This design was run with modified .lib files in place of the original ASAP7 PDK's. Gate delays, capacitances and power were changed (see the excerpt below), so these are not the results of the original ASAP7. The PDK's .lef, .gds and wire RC files are unchanged.

[src/rtl/airi5c_uart_rx.sv]
// 8N1 UART receiver with a 2-flop input synchronizer, mid-bit sampling FSM
// and a small receive FIFO with overrun and framing-error pulses.
module airi5c_uart_rx #(
  parameter int CLKS_PER_BIT = 16,
  parameter int FIFO_DEPTH   = 4
) (
  input  logic       clk_i,
  input  logic       rst_ni,
  input  logic       rx_i,
  output logic [7:0] data_o,
  output logic       valid_o,
  input  logic       ready_i,
  output logic       frame_err_o,
  output logic       overrun_o,
  output logic       busy_o
);

  localparam int TW = $clog2(CLKS_PER_BIT);
  localparam int AW = $clog2(FIFO_DEPTH);
  localparam logic [TW-1:0] HALF_END = TW'(CLKS_PER_BIT / 2 - 1);
  localparam logic [TW-1:0] BIT_END  = TW'(CLKS_PER_BIT - 1);
  localparam logic [AW:0]   DEPTH_L  = (AW + 1)'(FIFO_DEPTH);

  typedef enum logic [2:0] {IDLE, START, DATA, STOP, WAIT_IDLE} state_e;

  state_e        state_q, state_d;
  logic          rx_meta_q, rx_s_q, rx_prev_q;
  logic [TW-1:0] timer_q, timer_d;
  logic [2:0]    bit_cnt_q, bit_cnt_d;
  logic [7:0]    shift_q, shift_d;
  logic [AW:0]   wr_ptr_q, wr_ptr_d, rd_ptr_q, rd_ptr_d;
  logic [7:0]    mem_q [FIFO_DEPTH];
  logic [7:0]    mem_d [FIFO_DEPTH];
  logic          frame_err_q, frame_err_d, overrun_q, overrun_d;
  logic          push, pop, empty, full;

  assign empty = (wr_ptr_q == rd_ptr_q);
  assign full  = ((wr_ptr_q - rd_ptr_q) == DEPTH_L);
  assign pop   = !empty && ready_i;

  always_comb begin
    state_d     = state_q;
    timer_d     = timer_q;
    bit_cnt_d   = bit_cnt_q;
    shift_d     = shift_q;
    frame_err_d = 1'b0;
    push        = 1'b0;
    case (state_q)
      IDLE: begin
        if (rx_prev_q && !rx_s_q) begin
          state_d = START;
          timer_d = '0;
        end
      end
      START: begin
        if (timer_q == HALF_END) begin
          timer_d   = '0;
          bit_cnt_d = '0;
          state_d   = rx_s_q ? IDLE : DATA;
        end else begin
          timer_d = timer_q + 1'b1;
        end
      end
      DATA: begin
        if (timer_q == BIT_END) begin
          timer_d   = '0;
          shift_d   = {rx_s_q, shift_q[7:1]};
          bit_cnt_d = bit_cnt_q + 3'd1;
          if (bit_cnt_q == 3'd7) state_d = STOP;
        end else begin
          timer_d = timer_q + 1'b1;
        end
      end
      STOP: begin
        if (timer_q == BIT_END) begin
          timer_d = '0;
          if (rx_s_q) begin
            push    = 1'b1;
            state_d = IDLE;
          end else begin
            frame_err_d = 1'b1;
            state_d     = WAIT_IDLE;
          end
        end else begin
          timer_d = timer_q + 1'b1;
        end
      end
      WAIT_IDLE: begin
        if (rx_s_q) state_d = IDLE;
      end
      default: state_d = IDLE;
    endcase
  end

  // A full FIFO still accepts a push when the head is popped in the same cycle.
  always_comb begin
    mem_d     = mem_q;
    wr_ptr_d  = wr_ptr_q;
    rd_ptr_d  = rd_ptr_q;
    overrun_d = 1'b0;
    if (push) begin
      if (!full || pop) begin
        mem_d[wr_ptr_q[AW-1:0]] = shift_q;
        wr_ptr_d = wr_ptr_q + 1'b1;
      end else begin
        overrun_d = 1'b1;
      end
    end
    if (pop) rd_ptr_d = rd_ptr_q + 1'b1;
  end

  always_ff @(posedge clk_i or negedge rst_ni) begin
    if (!rst_ni) begin
      rx_meta_q   <= 1'b1;
      rx_s_q      <= 1'b1;
      rx_prev_q   <= 1'b1;
      state_q     <= IDLE;
      timer_q     <= '0;
      bit_cnt_q   <= '0;
      shift_q     <= '0;
      wr_ptr_q    <= '0;
      rd_ptr_q    <= '0;
      frame_err_q <= 1'b0;
      overrun_q   <= 1'b0;
      for (int unsigned i = 0; i < FIFO_DEPTH; i++) mem_q[i] <= '0;
    end else begin
      rx_meta_q   <= rx_i;
      rx_s_q      <= rx_meta_q;
      rx_prev_q   <= rx_s_q;
      state_q     <= state_d;
      timer_q     <= timer_d;
      bit_cnt_q   <= bit_cnt_d;
      shift_q     <= shift_d;
      wr_ptr_q    <= wr_ptr_d;
      rd_ptr_q    <= rd_ptr_d;
      frame_err_q <= frame_err_d;
      overrun_q   <= overrun_d;
      mem_q       <= mem_d;
    end
  end

  assign valid_o     = !empty;
  assign data_o      = empty ? '0 : mem_q[rd_ptr_q[AW-1:0]];
  assign busy_o      = (state_q != IDLE);
  assign frame_err_o = frame_err_q;
  assign overrun_o   = overrun_q;

endmodule

[config.mk]
export PLATFORM = asap7
export DESIGN_NAME = airi5c_uart_rx
export DESIGN_NICKNAME = d
export VERILOG_FILES = /design/src/rtl/airi5c_uart_rx.sv
export SDC_FILE = /design/constraint.sdc
export NUM_CORES = 1
export LEC_CHECK = 0
export BUFFER_PORTS_ARGS = -buffer_cell BUFx4_ASAP7_75t_R
export CAP_MARGIN = 40
export CORE_MARGIN = 1.5
export CORE_UTILIZATION = 49
export CORNER = TC
export CTS_BUF_LIST = BUFx16f_ASAP7_75t_R
export DETAILED_ROUTE_END_ITERATION = 16
export GPL_TIMING_DRIVEN = 0
export PLACE_DENSITY = 0.67
export SLEW_MARGIN = 20
export SYNTH_ARGS = -nofsm -noshare
export SYNTH_HDL_FRONTEND = slang
export SYNTH_SLANG_ARGS = --single-unit
export TC_NLDM_LIB_FILES = /design/modified/asap7sc7p5t_AO_RVT_TT_nldm_211120.lib /design/modified/asap7sc7p5t_INVBUF_RVT_TT_nldm_220122.lib /design/modified/asap7sc7p5t_OA_RVT_TT_nldm_211120.lib /design/modified/asap7sc7p5t_SIMPLE_RVT_TT_nldm_211120.lib /design/modified/asap7sc7p5t_SEQ_RVT_TT_nldm_220123.lib
[constraint.sdc]
# times in ps, capacitances in fF
create_clock -name clk_i -period 290 [get_ports clk_i]
set_input_delay 58 -clock clk_i [delete_from_list [all_inputs] [get_ports clk_i]]
set_output_delay 58 -clock clk_i [all_outputs]
set_load 5 [all_outputs]
[asap7_excerpts/config.mk]
# From asap7/config.mk (excerpt)
# A value set with ?= is a default, which the design's own settings replace.
export DONT_USE_CELLS          = *x1p*_ASAP7* *xp*_ASAP7*
export DONT_USE_CELLS          += SDF* ICG*
export IO_PLACER_H             ?= M4
export IO_PLACER_V             ?= M5
export MIN_ROUTING_LAYER       ?= M2
export MIN_CLK_ROUTING_LAYER   ?= M4
export MAX_ROUTING_LAYER       ?= M7
[asap7_excerpts/tech.lef]
# From asap7/lef/asap7_tech_1x_201209.lef (excerpt)
LAYER M2
  TYPE ROUTING ;
  DIRECTION HORIZONTAL ;
  WIDTH 0.018 ;
  PITCH 0.045 0.036 ;
END M2
LAYER M3
  TYPE ROUTING ;
  DIRECTION VERTICAL ;
  PITCH 0.036 ;
  WIDTH 0.018 ;
END M3
LAYER M4
  TYPE ROUTING ;
  DIRECTION HORIZONTAL ;
  PITCH 0.048 ;
  WIDTH 0.024 ;
END M4
LAYER M5
  TYPE ROUTING ;
  DIRECTION VERTICAL ;
  PITCH 0.048 ;
  WIDTH 0.024 ;
END M5
LAYER M6
  TYPE ROUTING ;
  DIRECTION HORIZONTAL ;
  PITCH 0.064 ;
  WIDTH 0.032 ;
END M6
LAYER M7
  TYPE ROUTING ;
  DIRECTION VERTICAL ;
  PITCH 0.064 ;
  WIDTH 0.032 ;
  TYPE ROUTING ;
  DIRECTION VERTICAL ;
END M7
# From asap7/lef/asap7sc7p5t_28_R_1x_220121a.lef (excerpt)
SITE asap7sc7p5t
  CLASS CORE ;
  SIZE 0.054 BY 0.270 ;
END asap7sc7p5t
[asap7_excerpts/setRC.tcl]
# From asap7/setRC.tcl (excerpt)
# Resistance in kohm and capacitance in fF, per um of wire. Final timing uses extracted values instead.
set_layer_rc -layer M2 -resistance 4.62311E-02 -capacitance 1.84542E-01
set_layer_rc -layer M3 -resistance 3.63251E-02 -capacitance 1.53955E-01
set_layer_rc -layer M4 -resistance 2.03083E-02 -capacitance 1.89434E-01
set_layer_rc -layer M5 -resistance 1.93005E-02 -capacitance 1.71593E-01
set_layer_rc -layer M6 -resistance 1.18619E-02 -capacitance 1.76146E-01
set_layer_rc -layer M7 -resistance 1.25311E-02 -capacitance 1.47030E-01
set_wire_rc -signal -resistance 3.23151E-02 -capacitance 1.73323E-01
set_wire_rc -clock -resistance 5.13971E-02 -capacitance 1.44549E-01
[asap7_excerpts/modified/cells.lib]
/* modified .lib: these are not the original PDK's values */
/* Excerpt of the modified library that the flow read. Cells: for some kinds of gate, the type with
   the most total area after synthesis of run 1. It also covers part of the worst setup path after
   synthesis of run 1. Some of that path's arcs have their delay table, with only the index points
   near the path's slews and loads. Of an arc's conditions, only those that set its delay on the
   path are kept. The other tables are samples, cut to their first index points. All files have the
   units and conditions of the first. Everything else is left out. */
/* /design/modified/asap7sc7p5t_AO_RVT_TT_nldm_211120.lib (modified) */
library (asap7sc7p5t_AO_RVT_TT_nldm_211120) {
  delay_model : table_lookup;
  capacitive_load_unit (1,ff);
  leakage_power_unit : "1pW";
  time_unit : "1ps";
  voltage_unit : "1V";
  nom_voltage : 0.7;
  lu_table_template (delay_template_7x7_x1) {
    variable_1 : input_net_transition;
    variable_2 : total_output_net_capacitance;
  }
  cell (AO21x1_ASAP7_75t_R) {
    area : 0.08748;
    leakage_power () {
      value : 224.466;
    }
    pin (Y) {
      direction : output;
      function : "(A1 * A2) + (B)";
      timing () {
        related_pin : "A1";
        timing_sense : positive_unate;
        timing_type : combinational;
        cell_rise (delay_template_7x7_x1) {
          index_1 ("5, 10");
          index_2 ("0.72, 1.44");
          values ( \
            "11.7799, 14.092", \
            "12.5627, 14.8737" \
          );
        }
      }
    }
    pin (A1) {
      direction : input;
      capacitance : 0.761754;
      rise_capacitance : 0.761754;
      fall_capacitance : 0.750046;
    }
    pin (A2) {
      direction : input;
      capacitance : 0.780927;
      rise_capacitance : 0.780927;
      fall_capacitance : 0.780366;
    }
    pin (B) {
      direction : input;
      capacitance : 0.78191;
      rise_capacitance : 0.773379;
      fall_capacitance : 0.78191;
    }
  }
}
/* /design/modified/asap7sc7p5t_INVBUF_RVT_TT_nldm_220122.lib (modified) */
library (asap7sc7p5t_INVBUF_RVT_TT_nldm_211120) {
  lu_table_template (delay_template_7x7_x1) {
    variable_1 : input_net_transition;
    variable_2 : total_output_net_capacitance;
  }
  cell (BUFx2_ASAP7_75t_R) {
    area : 0.0729;
    pin (Y) {
      direction : output;
      function : "A";
      timing () {
        related_pin : "A";
        timing_sense : positive_unate;
        timing_type : combinational;
        cell_rise (delay_template_7x7_x1) {
          index_1 ("5, 10");
          index_2 ("5.76, 11.52, 23.04");
          values ( \
            "19.9061, 28.5884, 45.7297", \
            "21.2857, 29.9163, 47.0387" \
          );
        }
      }
    }
    pin (A) {
      direction : input;
      capacitance : 0.614421;
      rise_capacitance : 0.614421;
      fall_capacitance : 0.614364;
    }
  }
  cell (BUFx6f_ASAP7_75t_R) {
    area : 0.1458;
    leakage_power () {
      value : 937.233;
    }
    pin (Y) {
      direction : output;
      function : "A";
    }
    pin (A) {
      direction : input;
      capacitance : 1.3833;
      rise_capacitance : 1.38194;
      fall_capacitance : 1.3833;
    }
  }
  cell (INVx1_ASAP7_75t_R) {
    area : 0.04374;
    leakage_power () {
      value : 67.5296;
    }
    pin (Y) {
      direction : output;
      function : "!A";
      timing () {
        related_pin : "A";
        timing_sense : negative_unate;
        timing_type : combinational;
        cell_rise (delay_template_7x7_x1) {
          index_1 ("5, 10, 20");
          index_2 ("0.72, 1.44");
          values ( \
            "6.69994, 9.54601", \
            "8.43838, 11.2674", \
            "11.2454, 14.8105" \
          );
        }
      }
    }
    pin (A) {
      direction : input;
      capacitance : 0.644725;
      rise_capacitance : 0.644725;
      fall_capacitance : 0.644433;
    }
  }
}
/* /design/modified/asap7sc7p5t_OA_RVT_TT_nldm_211120.lib (modified) */
library (asap7sc7p5t_OA_RVT_TT_nldm_211120) {
  lu_table_template (delay_template_7x7_x1) {
    variable_1 : input_net_transition;
    variable_2 : total_output_net_capacitance;
  }
  power_lut_template (power_template_7x7_x1) {
    variable_1 : input_transition_time;
    variable_2 : total_output_net_capacitance;
  }
  cell (OA21x2_ASAP7_75t_R) {
    area : 0.10206;
    leakage_power () {
      value : 227.612;
    }
    pin (Y) {
      direction : output;
      function : "(A1 * B) + (A2 * B)";
      timing () {
        related_pin : "B";
        timing_sense : positive_unate;
        timing_type : combinational;
        when : "(A1 * !A2)";
        cell_rise (delay_template_7x7_x1) {
          index_1 ("40, 80, 160");
          index_2 ("1.44, 2.88, 5.76");
          values ( \
            "26.0727, 29.3788, 35.108", \
            "31.4995, 34.8956, 40.689", \
            "39.082, 42.639, 48.5731" \
          );
        }
      }
      internal_power () {
        related_pin : "B";
        when : "(!A1 * A2)";
        rise_power (power_template_7x7_x1) {
          index_1 ("5, 10");
          index_2 ("1.44, 2.88, 5.76");
          values ( \
            "0.169916, 0.178127, 0.186458", \
            "0.166293, 0.174257, 0.182801" \
          );
        }
      }
    }
    pin (A1) {
      direction : input;
      capacitance : 0.687808;
      rise_capacitance : 0.67846;
      fall_capacitance : 0.687808;
    }
    pin (A2) {
      direction : input;
      capacitance : 0.725265;
      rise_capacitance : 0.724066;
      fall_capacitance : 0.725265;
    }
    pin (B) {
      direction : input;
      capacitance : 0.710091;
      rise_capacitance : 0.710091;
      fall_capacitance : 0.700738;
    }
  }
}
/* /design/modified/asap7sc7p5t_SIMPLE_RVT_TT_nldm_211120.lib (modified) */
library (asap7sc7p5t_SIMPLE_RVT_TT_nldm_211120) {
  lu_table_template (delay_template_7x7_x1) {
    variable_1 : input_net_transition;
    variable_2 : total_output_net_capacitance;
  }
  power_lut_template (power_template_7x7_x1) {
    variable_1 : input_transition_time;
    variable_2 : total_output_net_capacitance;
  }
  cell (AND4x1_ASAP7_75t_R) {
    area : 0.10206;
    leakage_power () {
      value : 172.279;
    }
    pin (Y) {
      direction : output;
      function : "(A * B * C * D)";
      timing () {
        related_pin : "A";
        timing_sense : positive_unate;
        timing_type : combinational;
        cell_rise (delay_template_7x7_x1) {
          index_1 ("5, 10");
          index_2 ("0.72, 1.44");
          values ( \
            "15.0572, 17.4157", \
            "15.7026, 18.0812" \
          );
        }
      }
    }
    pin (A) {
      direction : input;
      capacitance : 0.820576;
      rise_capacitance : 0.818979;
      fall_capacitance : 0.820576;
    }
    pin (B) {
      direction : input;
      capacitance : 0.762479;
      rise_capacitance : 0.762479;
      fall_capacitance : 0.746813;
    }
    pin (C) {
      direction : input;
      capacitance : 0.75804;
      rise_capacitance : 0.75804;
      fall_capacitance : 0.739804;
    }
    pin (D) {
      direction : input;
      capacitance : 0.783535;
      rise_capacitance : 0.783535;
      fall_capacitance : 0.765627;
    }
  }
  cell (NAND2x1_ASAP7_75t_R) {
    area : 0.08748;
    leakage_power () {
      value : 147.802;
    }
    pin (Y) {
      direction : output;
      function : "(!A) + (!B)";
      internal_power () {
        related_pin : "B";
        rise_power (power_template_7x7_x1) {
          index_1 ("5, 10");
          index_2 ("0.72, 1.44");
          values ( \
            "0.306354, 0.318541", \
            "0.294302, 0.30385" \
          );
        }
      }
    }
    pin (A) {
      direction : input;
      capacitance : 0.901067;
      rise_capacitance : 0.901067;
      fall_capacitance : 0.868114;
    }
    pin (B) {
      direction : input;
      capacitance : 0.901201;
      rise_capacitance : 0.899847;
      fall_capacitance : 0.901201;
    }
  }
  cell (NAND3x1_ASAP7_75t_R) {
    area : 0.16038;
    pin (Y) {
      direction : output;
      function : "(!A) + (!B) + (!C)";
      timing () {
        related_pin : "A";
        timing_sense : negative_unate;
        timing_type : combinational;
        cell_rise (delay_template_7x7_x1) {
          index_1 ("5, 10, 20");
          index_2 ("11.52, 23.04, 46.08");
          values ( \
            "39.4508, 73.156, 140.393", \
            "40.755, 74.4462, 141.737", \
            "43.3649, 77.1531, 144.405" \
          );
        }
      }
    }
    pin (A) {
      direction : input;
      capacitance : 1.17716;
      rise_capacitance : 1.17617;
      fall_capacitance : 1.17716;
    }
    pin (B) {
      direction : input;
      capacitance : 1.1469;
      rise_capacitance : 1.1469;
      fall_capacitance : 1.09852;
    }
    pin (C) {
      direction : input;
      capacitance : 1.09928;
      rise_capacitance : 1.09928;
      fall_capacitance : 1.04634;
    }
  }
  cell (NOR2x1_ASAP7_75t_R) {
    area : 0.08748;
    leakage_power () {
      value : 194.489;
    }
    pin (Y) {
      direction : output;
      function : "(!A * !B)";
      timing () {
        related_pin : "A";
        timing_sense : negative_unate;
        timing_type : combinational;
        cell_rise (delay_template_7x7_x1) {
          index_1 ("5, 10");
          index_2 ("0.72, 1.44");
          values ( \
            "8.26157, 10.759", \
            "9.60001, 12.1172" \
          );
        }
      }
    }
    pin (A) {
      direction : input;
      capacitance : 1.30177;
      rise_capacitance : 1.25287;
      fall_capacitance : 1.30177;
    }
    pin (B) {
      direction : input;
      capacitance : 1.32233;
      rise_capacitance : 1.32233;
      fall_capacitance : 1.31912;
    }
  }
  cell (OR3x1_ASAP7_75t_R) {
    area : 0.08748;
    leakage_power () {
      value : 121.507;
    }
    pin (Y) {
      direction : output;
      function : "(A) + (B) + (C)";
      timing () {
        related_pin : "A";
        timing_sense : positive_unate;
        timing_type : combinational;
        cell_rise (delay_template_7x7_x1) {
          index_1 ("5, 10");
          index_2 ("0.72, 1.44, 2.88");
          values ( \
            "8.91415, 10.9645, 14.8611", \
            "10.0369, 12.0834, 15.9861" \
          );
        }
      }
    }
    pin (A) {
      direction : input;
      capacitance : 0.768962;
      rise_capacitance : 0.768962;
      fall_capacitance : 0.766236;
    }
    pin (B) {
      direction : input;
      capacitance : 0.718981;
      rise_capacitance : 0.704266;
      fall_capacitance : 0.718981;
    }
    pin (C) {
      direction : input;
      capacitance : 0.719352;
      rise_capacitance : 0.703265;
      fall_capacitance : 0.719352;
    }
  }
  cell (TIEHIx1_ASAP7_75t_R) {
    area : 0.04374;
    leakage_power () {
      value : 1.82381;
    }
    pin (H) {
      direction : output;
      function : "1";
    }
  }
  cell (XNOR2x2_ASAP7_75t_R) {
    area : 0.16038;
    leakage_power () {
      value : 600.804;
    }
    pin (Y) {
      direction : output;
      function : "(A * B) + (!A * !B)";
      timing () {
        related_pin : "A";
        timing_sense : negative_unate;
        timing_type : combinational;
        when : "!B";
        cell_fall (delay_template_7x7_x1) {
          index_1 ("20, 40, 80");
          index_2 ("1.44, 2.88");
          values ( \
            "33.9145, 37.0963", \
            "38.0163, 41.2023", \
            "43.7582, 46.9322" \
          );
        }
      }
    }
    pin (A) {
      direction : input;
      capacitance : 1.07965;
      rise_capacitance : 1.07492;
      fall_capacitance : 1.07965;
    }
    pin (B) {
      direction : input;
      capacitance : 1.04379;
      rise_capacitance : 1.04379;
      fall_capacitance : 0.927705;
    }
  }
}
/* /design/modified/asap7sc7p5t_SEQ_RVT_TT_nldm_220123.lib (modified) */
library (asap7sc7p5t_SEQ_RVT_TT_nldm_220123) {
  lu_table_template (delay_template_7x7) {
    variable_1 : input_net_transition;
    variable_2 : total_output_net_capacitance;
  }
  power_lut_template (passive_power_template_7x1) {
    variable_1 : input_transition_time;
  }
  cell (DFFASRHQNx1_ASAP7_75t_R) {
    area : 0.37908;
    leakage_power () {
      value : 536.712;
    }
    pin (QN) {
      direction : output;
      function : "IQN";
      timing () {
        related_pin : "CLK";
        timing_sense : non_unate;
        timing_type : rising_edge;
        cell_rise (delay_template_7x7) {
          index_1 ("5, 10, 20");
          index_2 ("0.72, 1.44");
          values ( \
            "28.2073, 31.0599", \
            "29.1559, 32.0076", \
            "31.0014, 33.8626" \
          );
        }
      }
    }
    pin (CLK) {
      direction : input;
      capacitance : 0.615656;
      rise_capacitance : 0.615656;
      fall_capacitance : 0.613258;
      internal_power () {
        when : "(!D * !RESETN * !SETN * !QN)";
        rise_power (passive_power_template_7x1) {
          index_1 ("5, 10, 20");
          values ( \
            "0.443243, 0.438419, 0.430318" \
          );
        }
      }
    }
    pin (D) {
      direction : input;
      capacitance : 0.747033;
      rise_capacitance : 0.747033;
      fall_capacitance : 0.743144;
    }
    pin (RESETN) {
      direction : input;
      capacitance : 0.983921;
      rise_capacitance : 0.983921;
      fall_capacitance : 0.980641;
    }
    pin (SETN) {
      direction : input;
      capacitance : 1.43567;
      rise_capacitance : 1.43273;
      fall_capacitance : 1.43567;
    }
    ff (IQN,IQNN) {
      clear : "!SETN";
      clocked_on : "CLK";
      next_state : "!D";
      preset : "!RESETN";
    }
  }
}
Results with the modified .lib:
# Cells and area after synthesis of run 1, for the excerpt's cell types
# cell_type n area_um2
set synth_cells_by_type {}
lappend synth_cells_by_type {DFFASRHQNx1 61 23.124}
lappend synth_cells_by_type {OA21x2 56 5.715}
lappend synth_cells_by_type {NAND2x1 56 4.899}
lappend synth_cells_by_type {INVx1 40 1.750}
lappend synth_cells_by_type {AO21x1 16 1.400}
lappend synth_cells_by_type {BUFx6f 6 0.875}
lappend synth_cells_by_type {XNOR2x2 5 0.802}
lappend synth_cells_by_type {BUFx2 9 0.656}
lappend synth_cells_by_type {AND4x1 6 0.612}
lappend synth_cells_by_type {OR3x1 7 0.612}
lappend synth_cells_by_type {NAND3x1 1 0.160}
lappend synth_cells_by_type {NOR2x1 1 0.087}
lappend synth_cells_by_type {TIEHIx1 1 0.044}
lappend synth_cells_by_type {{types not in the excerpt (12)} 50 5.540}
lappend synth_cells_by_type {{all cells} 315 46.277}

# Slew, load and delay along the worst setup path after synthesis of run 1
# OpenSTA, ideal clock, no wires.
dict set report synth_launch {
  path_kind {reg2out}
  launch_clk_at_ps 0.0
}
# cell_type arc edge_in_out input_transition_ps fanout load_cap_fF cell_delay_ps
set synth_path_arcs {}
lappend synth_path_arcs {DFFASRHQNx1 {CLK to QN} {rise to rise} 0.0 1 0.61 26.8}
lappend synth_path_arcs {BUFx2 {A to Y} {rise to rise} 9.9 8 6.52 22.4}
lappend synth_path_arcs {XNOR2x2 {A to Y} {rise to fall} 24.1 2 1.92 35.8}
lappend synth_path_arcs {NAND3x1 {A to Y} {fall to rise} 12.0 10 11.58 41.5}
lappend synth_path_arcs {OA21x2 {B to Y} {rise to rise} 84.7 1 5.00 39.6}
dict set report synth_path_end {
  t_arrival_ps 166.1
  required_ps 232.0
  slack_ps 65.9
}

Results with the modified .lib:
==> flow_metrics.py, run 1 <==
metrics = {
    "setup_path": {
        "crit_type": "register to output port",
        "arrival_ps": 218,
        "end_kind": "output port",
        "worstPathMaxFanout": 10,
        "worstPathRequired_ps": 232,
        "regToRegSetupSlack_ps": 52,
        "reg2reg_depth": 7,
        "r2r-start": "timer_q[0]",
        "worstSetupStartpoint": "rd_ptr_q[1]",
        "cp-start-kind": "register",
        "crit_path_end": "data_o[3]",
        "worstReg2RegEnd": "mem_q[23]",
    },
    "yosys": {
        "synth_common_cells": "61 x DFFASRHQNx1, 56 x NAND2x1, 56 x OA21x2",
        "synth_seq_area_share_pct": 50.0,
        "synth_area_leaders": "DFFASRHQNx1 50%, OA21x2 12%, NAND2x1 11%",
        "async_reset_ff_share_pct": 100,
        "yosysMostFrequentCell": "DFFASRHQNx1",
        "yosys_warnings": 1,
        "netlist-cell-type-count": 25,
        "synthCells": 315,
        "yosys.area.top_type": "DFFASRHQNx1",
        "ys_seq_elements": 61,
        "yosysTopAreaCellShare_pct": 50.0,
        "postSynthAreaPerCell_um2": 0.147,
        "synth_ff_type": "DFFASRHQNx1",
        "syn_area_um2": 46.3,
    },
    "timing": {
        "worstMarginPinSlew_ps": 186,
        "report.final.slew_viol_count": 0,
        "fin_crit_sh_pct": 95.2,
        "finClkSkew_ps": 6.28,
        "setup_violations": 0,
        "rsz0062_at_grt": "no",
        "period_minus_slack_ps": 276,
        "fmaxAchievable_mhz": 3620,
        "max-slew-margin-rel_pct": 41.8,
        "hold_viol_final": 0,
        "tns_ps": 0,
    },
    "detailed_routing": {
        "firstDrtPassIters": 4,
        "ant_nets": 0,
        "route.m4.wl_um": 50,
        "vias_per_cell": 6.39,
        "drtIter0Drc": 101,
        "drcViolationCount": 0,
        "wl_per_cell_um": 1.69,
        "vias": 3041,
        "drt-total-wl_um": 803,
        "wl_m2_um": 346,
        "wl_m3_um": 384,
    },
    "clock_tree": {
        "cts_hold_buf": 0,
        "htreeDepth": 3,
        "cts_tree": "built",
        "clkSinkCount": 61,
        "cts_root_buffer": "BUFx16f",
        "cts_setup_buffers": 0,
        "clockBufferDepth": 2,
        "post_cts_resized": 0,
        "cts.clk_slew.worst_paths_ps": 9,
        "cts_buffers": 9,
        "clk_latency_ps": 39,
    },
    "power": {
        "seq_power_share_pct": 29.8,
        "netSwitchingFraction_pct": 34.7,
        "irDropWorstVdd_mv": 7.29,
        "switching_power_w": 0.000392,
        "clkPwrFrac_pct": 31.0,
        "p_leak_nw": 77.8,
        "powerDensity_mw_per_mm2": 20300,
        "p_int_w": 0.000739,
        "combPwrFrac_pct": 39.2,
    },
    "global_routing": {
        "track_usage_pct": 6.33,
        "overflow": 0,
        "grt_max_degree": 62,
        "grt_first_pass_wirelength_um": 1330,
        "grt_pass1_vias": 2825,
    },
    "min_path": {
        "holdCritStartpoint": "rx_meta_q",
        "hold_depth": 1,
        "min_path_type": "register to register",
    },
    "outcome": {
        "status": "complete, no violations",
    },
    "floorplan": {
        "initial_core_util_pct": 50.7,
        "dieArea_um2": 162,
        "dieWidth_um": 12.7,
        "core_um2": 91.3,
        "pin_count": 16,
        "die_h_um": 12.7,
        "rows": 35,
    },
    "layout": {
        "stdcell_area_um2": 55.8,
        "ff_latch_area_um2": 23.1,
        "fill_cells": 523,
        "antennaDiodeCount": 0,
        "area_growth_pct": 20.7,
        "multi_input_area_um2": 19.8,
        "nets": 405,
        "drive_above_1_share_pct": 34.0,
    },
    "flow_run": {
        "cap_violations": 0,
    },
    "placement": {
        "gp_congestion": 0.526,
        "port_buffers": 15,
        "place_area_um2": 52.5,
        "dpl.hpwl_um": 553,
    },
}
==> kinds of logic after synthesis <==
family	synth area share (%)
AO/OA/AOI/OAI	21.6
XOR/XNOR	2.77
buffers and inverters	7.09
flip-flops	50.0
other	0.0945
AND/OR/NAND/NOR	18.5
==> registers in the layout (all words and copies together), names as in the netlist <==
register     flops
wr_ptr_q         3
bit_cnt_q        3
rx_prev_q        1
overrun_o        1
timer_q          4
rx_meta_q        1
rd_ptr_q         3
mem_q           32
state_q          3
frame_err_o      1
rx_s_q           1
shift_q          8
==> through the flow <==
step	power [W]	worst slack (ps)	utilization [%]	hold WS (ps)	std cells
after floorplan	0.000703	65.9	-	28.0	375
after global placement	0.000783	54.5	57.4	28.4	460
after detailed placement	0.000785	53.9	57.4	28.9	460
after CTS	0.00114	14.9	61.1	28.9	476
after global routing	0.00116	7.14	61.1	27.8	476
final	0.00113	14.0	61.1	28.8	476
==> worst max-delay path, cell delays in order (launching register included) <==
cell	delay, ps
DFFASRHQNx1	29
BUFx2	24
XNOR2x2	38
NAND3x1	35
OA21x2	30
BUFx4	21
==> power by group through the flow <==
stage | combinational [W] | clock, W | sequential [W]
global route | 0.000461 | 0.000363 | 0.000338
global placement | 0.000442 | 0 | 0.000341
finish | 0.000443 | 0.000351 | 0.000337
floorplan | 0.000365 | 0 | 0.000338
CTS | 0.000445 | 0.000353 | 0.000337
detailed placement | 0.000444 | 0 | 0.000341
==> routing by layer <==
metal | vias to the layer above | part of all wire (%) | track usage [%]
M1 | 1159 | - | -
M2 | 1734 | 43 | 15.1
M3 | 125 | 48 | 12.1
M4 | 23 | 6.2 | 1.85
M5 | 0 | 2.6 | 2.12
M6 | 0 | 0 | 0
M7 | - | 0 | 0
==> how the worst min path moves through the flow <==
| stage | end | slack [ps] |
|---|---|---|
| 2_1_floorplan | rx_s_q | 28 |
| 3_3_place_gp | rx_s_q | 28 |
| 3_5_place_dp | rx_s_q | 29 |
| 4_1_cts | rx_s_q | 29 |
| 5_1_grt | rx_meta_q | 28 |
| 6_report | rx_s_q | 29 |
==> cell usage in the layout (no fill, tap or decap), types with 2 or more instances in the layout <==
| cell | instances |
|---|---|
| AND2x2 | 6 |
| AND3x1 | 5 |
| AND4x1 | 6 |
| AO21x1 | 16 |
| AOI21x1 | 2 |
| BUFx16f | 9 |
| BUFx2 | 9 |
| BUFx4 | 15 |
| BUFx6f | 6 |
| DFFASRHQNx1 | 61 |
| INVx1 | 41 |
| INVx2 | 2 |
| INVx3 | 3 |
| NAND2x1 | 56 |
| OA211x2 | 16 |
| OA21x2 | 56 |
| OAI21x1 | 5 |
| OR2x2 | 4 |
| OR3x1 | 7 |
| OR4x1 | 3 |
| OR4x2 | 3 |
| TIEHIx1 | 61 |
| XNOR2x2 | 5 |
| XOR2x2 | 3 |
==> area by class of cell <==
cell class,instances,area share [%]
buffer,15,2.74
clock buffer,9,5.17
clock inverter,7,0.862
inverter,40,3.13
multi-input combinational,198,35.5
sequential,61,41.4
tap,70,3.66
tie,61,4.78
timing repair buffer,15,2.74
No activity file was read; power rests on OpenSTA's default activity.
==> inputs of run 2 (changes only) <==
- ABC_AREA: default -> 1
Results with the modified .lib:
==> run 2 against run 1 <==
Against the previous run: register-to-register slack gained 44 ps; combinational power shrank 3%; critical path depth is the same; sequential share of layout area shrank 4.7 points; flip-flop and latch count is the same.
==> flow_metrics.py, run 2 <==
metrics = {
    "layout": {
        "largest-register": "mem_q",
        "area_growth_pct": 18.6,
        "final_common_cell": "NAND2x1",
        "fin_cells": 539,
        "drive_above_1_share_pct": 27.4,
        "fill_cells": 588,
        "stdcell_area_um2": 63.0,
        "largest_reg_flops": 32,
        "nets": 462,
        "antennaDiodeCount": 0,
        "top_regs": "mem_q (32), shift_q (8), timer_q (4)",
        "final_cell_mix": "79 x NAND2x1, 61 x DFFASRHQNx1, 61 x TIEHIx1",
    },
    "power": {
        "netSwitchingFraction_pct": 36.7,
        "irDropWorstVdd_mv": 6.93,
        "switching_power_w": 0.000417,
        "finalPower_w": 0.00114,
        "p_leak_nw": 93.9,
        "combPwrFrac_pct": 37.7,
        "powerDensity_mw_per_mm2": 18100,
        "clkPwrFrac_pct": 31.9,
        "p_int_w": 0.000721,
        "seq_power_share_pct": 30.4,
    },
    "yosys": {
        "synth_seq_area_share_pct": 43.5,
        "postSynthAreaPerCell_um2": 0.143,
        "netlist-cell-type-count": 30,
        "async_reset_ff_share_pct": 100,
        "synthCells": 372,
        "yosys_warnings": 1,
        "synth_ff_type": "DFFASRHQNx1",
        "synth_common_cells": "79 x NAND2x1, 61 x DFFASRHQNx1, 47 x INVx1",
        "synth_area_leaders": "DFFASRHQNx1 43%, NAND2x1 13%, NAND2x2 9.3%",
        "syn_area_um2": 53.2,
        "yosysTopAreaCellShare_pct": 43.5,
        "yosys.area.top_type": "DFFASRHQNx1",
        "ys_seq_elements": 61,
        "yosysMostFrequentCell": "NAND2x1",
    },
    "setup_path": {
        "regToRegSetupSlack_ps": 96,
        "worstPathRequired_ps": 232,
        "reg2reg_depth": 8,
        "critPathMaxStageDelay_ps": 66,
        "arrival_ps": 224,
        "crit_type": "register to output port",
        "r2r-start": "state_q[1]",
        "end_kind": "output port",
        "worstSetupStartpoint": "rd_ptr_q[0]",
        "worstPathMaxFanout": 10,
        "crit_slowest_cell": "INVx1",
        "worstReg2RegEnd": "mem_q[1]",
        "cp-start-kind": "register",
        "crit_path_end": "data_o[1]",
        "critical_path.cell_chain": "BUFx6f > INVx1 > AOI21x1 > OA21x2 > BUFx4",
    },
    "placement": {
        "place_area_um2": 59.5,
        "gp_congestion": 0.517,
        "dpl.hpwl_um": 649,
        "port_buffers": 15,
        "dp.cells": 523,
    },
    "timing": {
        "holdWs_ps": 27.8,
        "report.final.slew_viol_count": 0,
        "period_minus_slack_ps": 282,
        "setup_violations": 0,
        "tns_ps": 0,
        "max-slew-margin-rel_pct": 29.2,
        "hold_viol_final": 0,
        "rsz0062_at_grt": "no",
        "fin_crit_sh_pct": 97.4,
        "finClkSkew_ps": 3.44,
        "worstMarginPinSlew_ps": 227,
        "fmaxAchievable_mhz": 3540,
    },
    "clock_tree": {
        "clkSinkCount": 61,
        "clk_latency_ps": 37,
        "cts_root_buffer": "BUFx16f",
        "htreeDepth": 3,
        "cts_setup_buffers": 0,
        "cts_tree": "built",
        "cts.clk_slew.worst_paths_ps": 9,
        "cts_buffers": 9,
        "clockBufferDepth": 2,
    },
    "detailed_routing": {
        "vias_per_cell": 5.94,
        "drcViolationCount": 0,
        "drtIter0Drc": 78,
        "ant_nets": 0,
        "wl_per_cell_um": 1.68,
        "drt-total-wl_um": 905,
        "vias": 3202,
        "firstDrtPassIters": 2,
    },
    "global_routing": {
        "track_usage_pct": 6.50,
        "grt_max_degree": 62,
        "grt_pass1_vias": 3027,
        "overflow": 0,
        "grt_first_pass_wirelength_um": 1490,
    },
    "floorplan": {
        "die_h_um": 13.4,
        "core_um2": 106,
        "dieArea_um2": 180,
        "pin_count": 16,
        "dieWidth_um": 13.4,
        "rows": 38,
        "initial_core_util_pct": 50.0,
    },
    "min_path": {
        "hold_depth": 1,
        "min_path_type": "register to register",
        "holdCritStartpoint": "rx_meta_q",
    },
    "flow_run": {
        "cap_violations": 0,
    },
    "outcome": {
        "status": "complete, no violations",
    },
}
## run 2: cell types whose count changed in the layout (fill, tap and decap cells not counted), sizes merged, moves of 5 or more
cell	before	now
NAND2	56	113
OA21	56	9
OR3	7	1
OR4	6	0
AND3	5	32
AOI21	2	11
OA211	16	0
NOR2	1	6
AO21	16	28
AND2	6	26
NAND3	1	11
AND4	6	0
INV	47	56
## run 2: area by class of cell
| type | count | area (um^2) | share of cell area, % |
|---|---|---|---|
| repair buffers | 15 | 1.53 | 2.43 |
| multi-input cells | 249 | 26.3 | 41.8 |
| inverters | 49 | 2.19 | 3.47 |
| flip-flops and latches | 61 | 23.1 | 36.7 |
| clock inverters | 7 | 0.598 | 0.948 |
| clock buffers | 9 | 2.89 | 4.58 |
| well taps | 76 | 2.22 | 3.52 |
| plain buffers | 12 | 1.49 | 2.36 |
| tie cells | 61 | 2.67 | 4.23 |
## run 2: power by group through the flow
stage	combinational [W]	sequential, W	clock, W
after detailed placement	0.000431	0.000349	0
after floorplan	0.000358	0.000347	0
after global routing	0.000445	0.000347	0.000376
after CTS	0.000432	0.000346	0.000366
final	0.000429	0.000346	0.000363
after global placement	0.000428	0.000349	0
## run 2: critical path, delay by kind of cell (launching register included)
kind / cells / cell delay [ps]
AO/OA/AOI/OAI: 2 / 44
buffers and inverters: 3 / 106
flip-flops: 1 / 33
## run 2: repair_timing
item | CTS | global route
endpoints found under the setup margin | 8 | 0
hold buffers | 0 | 0
resized for setup | 1 | 0
## run 2: logic make-up (layout without fill, tap and decap cells)
kind of cell / after synthesis / in the layout / synth area share (%)
compound gates: 52 / 52 / 9.65
xor+xnor: 6 / 6 / 1.86
buf+inv: 61 / 92 / 6.88
flops: 61 / 61 / 43.5
other cells: 1 / 61 / 0.0823
simple gates: 191 / 191 / 38.0
## run 2: worst min-delay path by stage
stage | endpoint | slack (ps)
after CTS | rx_s_q | 28
after global routing | rx_meta_q | 29
after detailed placement | rx_s_q | 30
after floorplan | rx_s_q | 28
after global placement | rx_s_q | 30
final | rx_s_q | 28
## run 2: routing by layer
metal	vias up	GRT usage [%]	routed length, um
M1	1261	-	-
M2	1804	15.0	373
M3	121	13.0	458
M4	16	1.91	57
M5	0	1.87	15
M6	0	0	0
M7	-	0	0
## run 2: through the flow
step           setup WS (ps)  utilization (%)
2_1_floorplan           70.7                -
3_3_place_gp            36.5             56.0
3_5_place_dp            35.7             56.0
4_1_cts                 4.87             59.3
5_1_grt               0.0588             59.3
6_report                7.59             59.3
==> inputs of run 3 (changes only) <==
- clock period: 290 -> 280 ps (I/O delays scaled with it)
Results with the modified .lib:
==> run 3 against run 2 <==
Against the previous run: design area is essentially flat; die area is the same; combinational power grew 3%; sequential share of layout area is essentially flat; count of clock-buffer cells in the layout is the same; largest cell class unchanged; largest power group unchanged; highest routed layer unchanged.
==> flow_metrics.py, run 3 (same netlist as run 2, synthesis figures left out) <==
metrics = {
    "outcome": {
        "status": "complete, no violations",
    },
    "setup_path": {
        "reg2reg_depth": 8,
        "crit_type": "register to output port",
        "cp-start-kind": "register",
        "r2r-start": "state_q[1]",
        "worstPathRequired_ps": 224,
        "worstSetupStartpoint": "rd_ptr_q[1]",
        "arrival_ps": 209,
        "worstPathMaxFanout": 16,
        "end_kind": "output port",
    },
    "min_path": {
        "holdCritStartpoint": "rx_meta_q",
        "min_path_type": "register to register",
        "hold_depth": 1,
    },
    "clock_tree": {
        "clockBufferDepth": 2,
        "cts_tree": "built",
        "cts_buffers": 9,
        "cts.clk_slew.worst_paths_ps": 9,
        "cts_hold_buf": 0,
        "clkSinkCount": 61,
        "cts_root_buffer": "BUFx16f",
        "clk_latency_ps": 37,
        "htreeDepth": 3,
    },
    "detailed_routing": {
        "vias_per_cell": 5.99,
        "drcViolationCount": 0,
        "vias": 3222,
        "ant_nets": 0,
        "drtIter0Drc": 71,
        "drt-total-wl_um": 905,
        "wl_per_cell_um": 1.68,
        "firstDrtPassIters": 2,
    },
    "power": {
        "switching_power_w": 0.000432,
        "seq_power_share_pct": 30.4,
        "irDropWorstVdd_mv": 7.82,
        "finalPower_w": 0.00118,
        "powerDensity_mw_per_mm2": 18700,
        "combPwrFrac_pct": 37.6,
        "clkPwrFrac_pct": 31.9,
        "netSwitchingFraction_pct": 36.7,
        "p_int_w": 0.000745,
        "p_leak_nw": 93.8,
    },
    "global_routing": {
        "overflow": 0,
        "grt_first_pass_wirelength_um": 1490,
        "grt_pass1_vias": 3027,
        "track_usage_pct": 6.50,
        "grt_max_degree": 62,
    },
    "layout": {
        "largest-register": "mem_q",
        "top_regs": "mem_q (32), shift_q (8), timer_q (4)",
        "final_common_cell": "NAND2x1",
        "largest_reg_flops": 32,
        "antennaDiodeCount": 0,
        "nets": 461,
        "area_growth_pct": 18.5,
        "final_cell_mix": "79 x NAND2x1, 61 x DFFASRHQNx1, 61 x TIEHIx1",
        "drive_above_1_share_pct": 27.5,
    },
    "placement": {
        "dpl_worst_slack_ps": 27.7,
        "gp_congestion": 0.517,
        "port_buffers": 15,
        "dpl.hpwl_um": 649,
    },
    "floorplan": {
        "dieWidth_um": 13.4,
        "initial_core_util_pct": 50.0,
        "rows": 38,
        "dieArea_um2": 180,
        "pin_count": 16,
        "die_h_um": 13.4,
        "core_um2": 106,
    },
    "timing": {
        "tns_ps": 0,
        "fin_crit_sh_pct": 94.5,
        "max-slew-margin-rel_pct": 32.0,
        "worstMarginPinSlew_ps": 217,
        "hold_viol_final": 0,
        "report.final.slew_viol_count": 0,
        "finClkSkew_ps": 3.49,
        "worst_slack_ps": 15.4,
        "rsz0062_at_grt": "no",
        "fmaxAchievable_mhz": 3780,
        "setup_violations": 0,
        "period_minus_slack_ps": 265,
        "holdWs_ps": 27.8,
    },
    "flow_run": {
        "cap_violations": 0,
    },
}
## run 3: cell count changes in the layout (fill, tap and decap cells not counted), sizes merged
cell | previous run | this run
BUF | 36 | 35
## run 3: per-stage QoR
step / cell area, um^2 / util (%) / instances
6_report: 63.0 / 59.2 / 538
5_1_grt: 63.0 / 59.2 / 538
4_1_cts: 63.1 / 59.3 / 539
3_5_place_dp: 59.5 / 56.0 / 523
3_3_place_gp: 59.5 / 56.0 / 523
2_1_floorplan: 55.8 / - / 432
## run 3: area by class of cell
cell class	instances	area (um^2)
Inverter	49	2.20
Buffer	11	1.41
Sequential cell	61	23.1
Timing Repair Buffer	15	1.53
Tap cell	76	2.22
Clock buffer	9	2.89
Multi-Input combinational cell	249	26.3
Tie cell	61	2.67
Clock inverter	7	0.598
Fill cell	590	43.4
## run 3: routing by layer
| metal | GRT usage [%] | wire length [um] |
|---|---|---|
| M5 | 1.87 | 16 |
| M6 | 0 | 0 |
| M7 | 0 | 0 |
| M4 | 1.91 | 59 |
| M2 | 15.0 | 367 |
| M3 | 13.0 | 462 |
## run 3: worst paths after layout
kind,to,slack [ps]
min,rx_s_q,28
min reg2reg,rx_s_q,28
max,data_o[1],15
max in group asynchronous,rx_s_q,148
max reg2reg,mem_q[1],86
min in group asynchronous,mem_q[22],44
## run 3: power by group through the flow
stage | clock network, W | logic, W | registers (W)
6_report | 0.000376 | 0.000443 | 0.000358
5_1_grt | 0.000389 | 0.000460 | 0.000359
4_1_cts | 0.000379 | 0.000448 | 0.000358
3_5_place_dp | 0 | 0.000446 | 0.000362
3_3_place_gp | 0 | 0.000443 | 0.000362
2_1_floorplan | 0 | 0.000371 | 0.000359
## run 3: timing repair
item / in CTS / in global routing
gates cloned: 0 / 0
resized for setup: 2 / 0
setup buffers: 0 / 0
setup endpoints to repair: 8 / 2
## run 3: critical path, stage by stage, from the launching register on
cell	delay, ps
DFFASRHQNx1	46
INVx2	44
AO21x1	23
AOI21x1	8
OA21x2	23
BUFx4	22
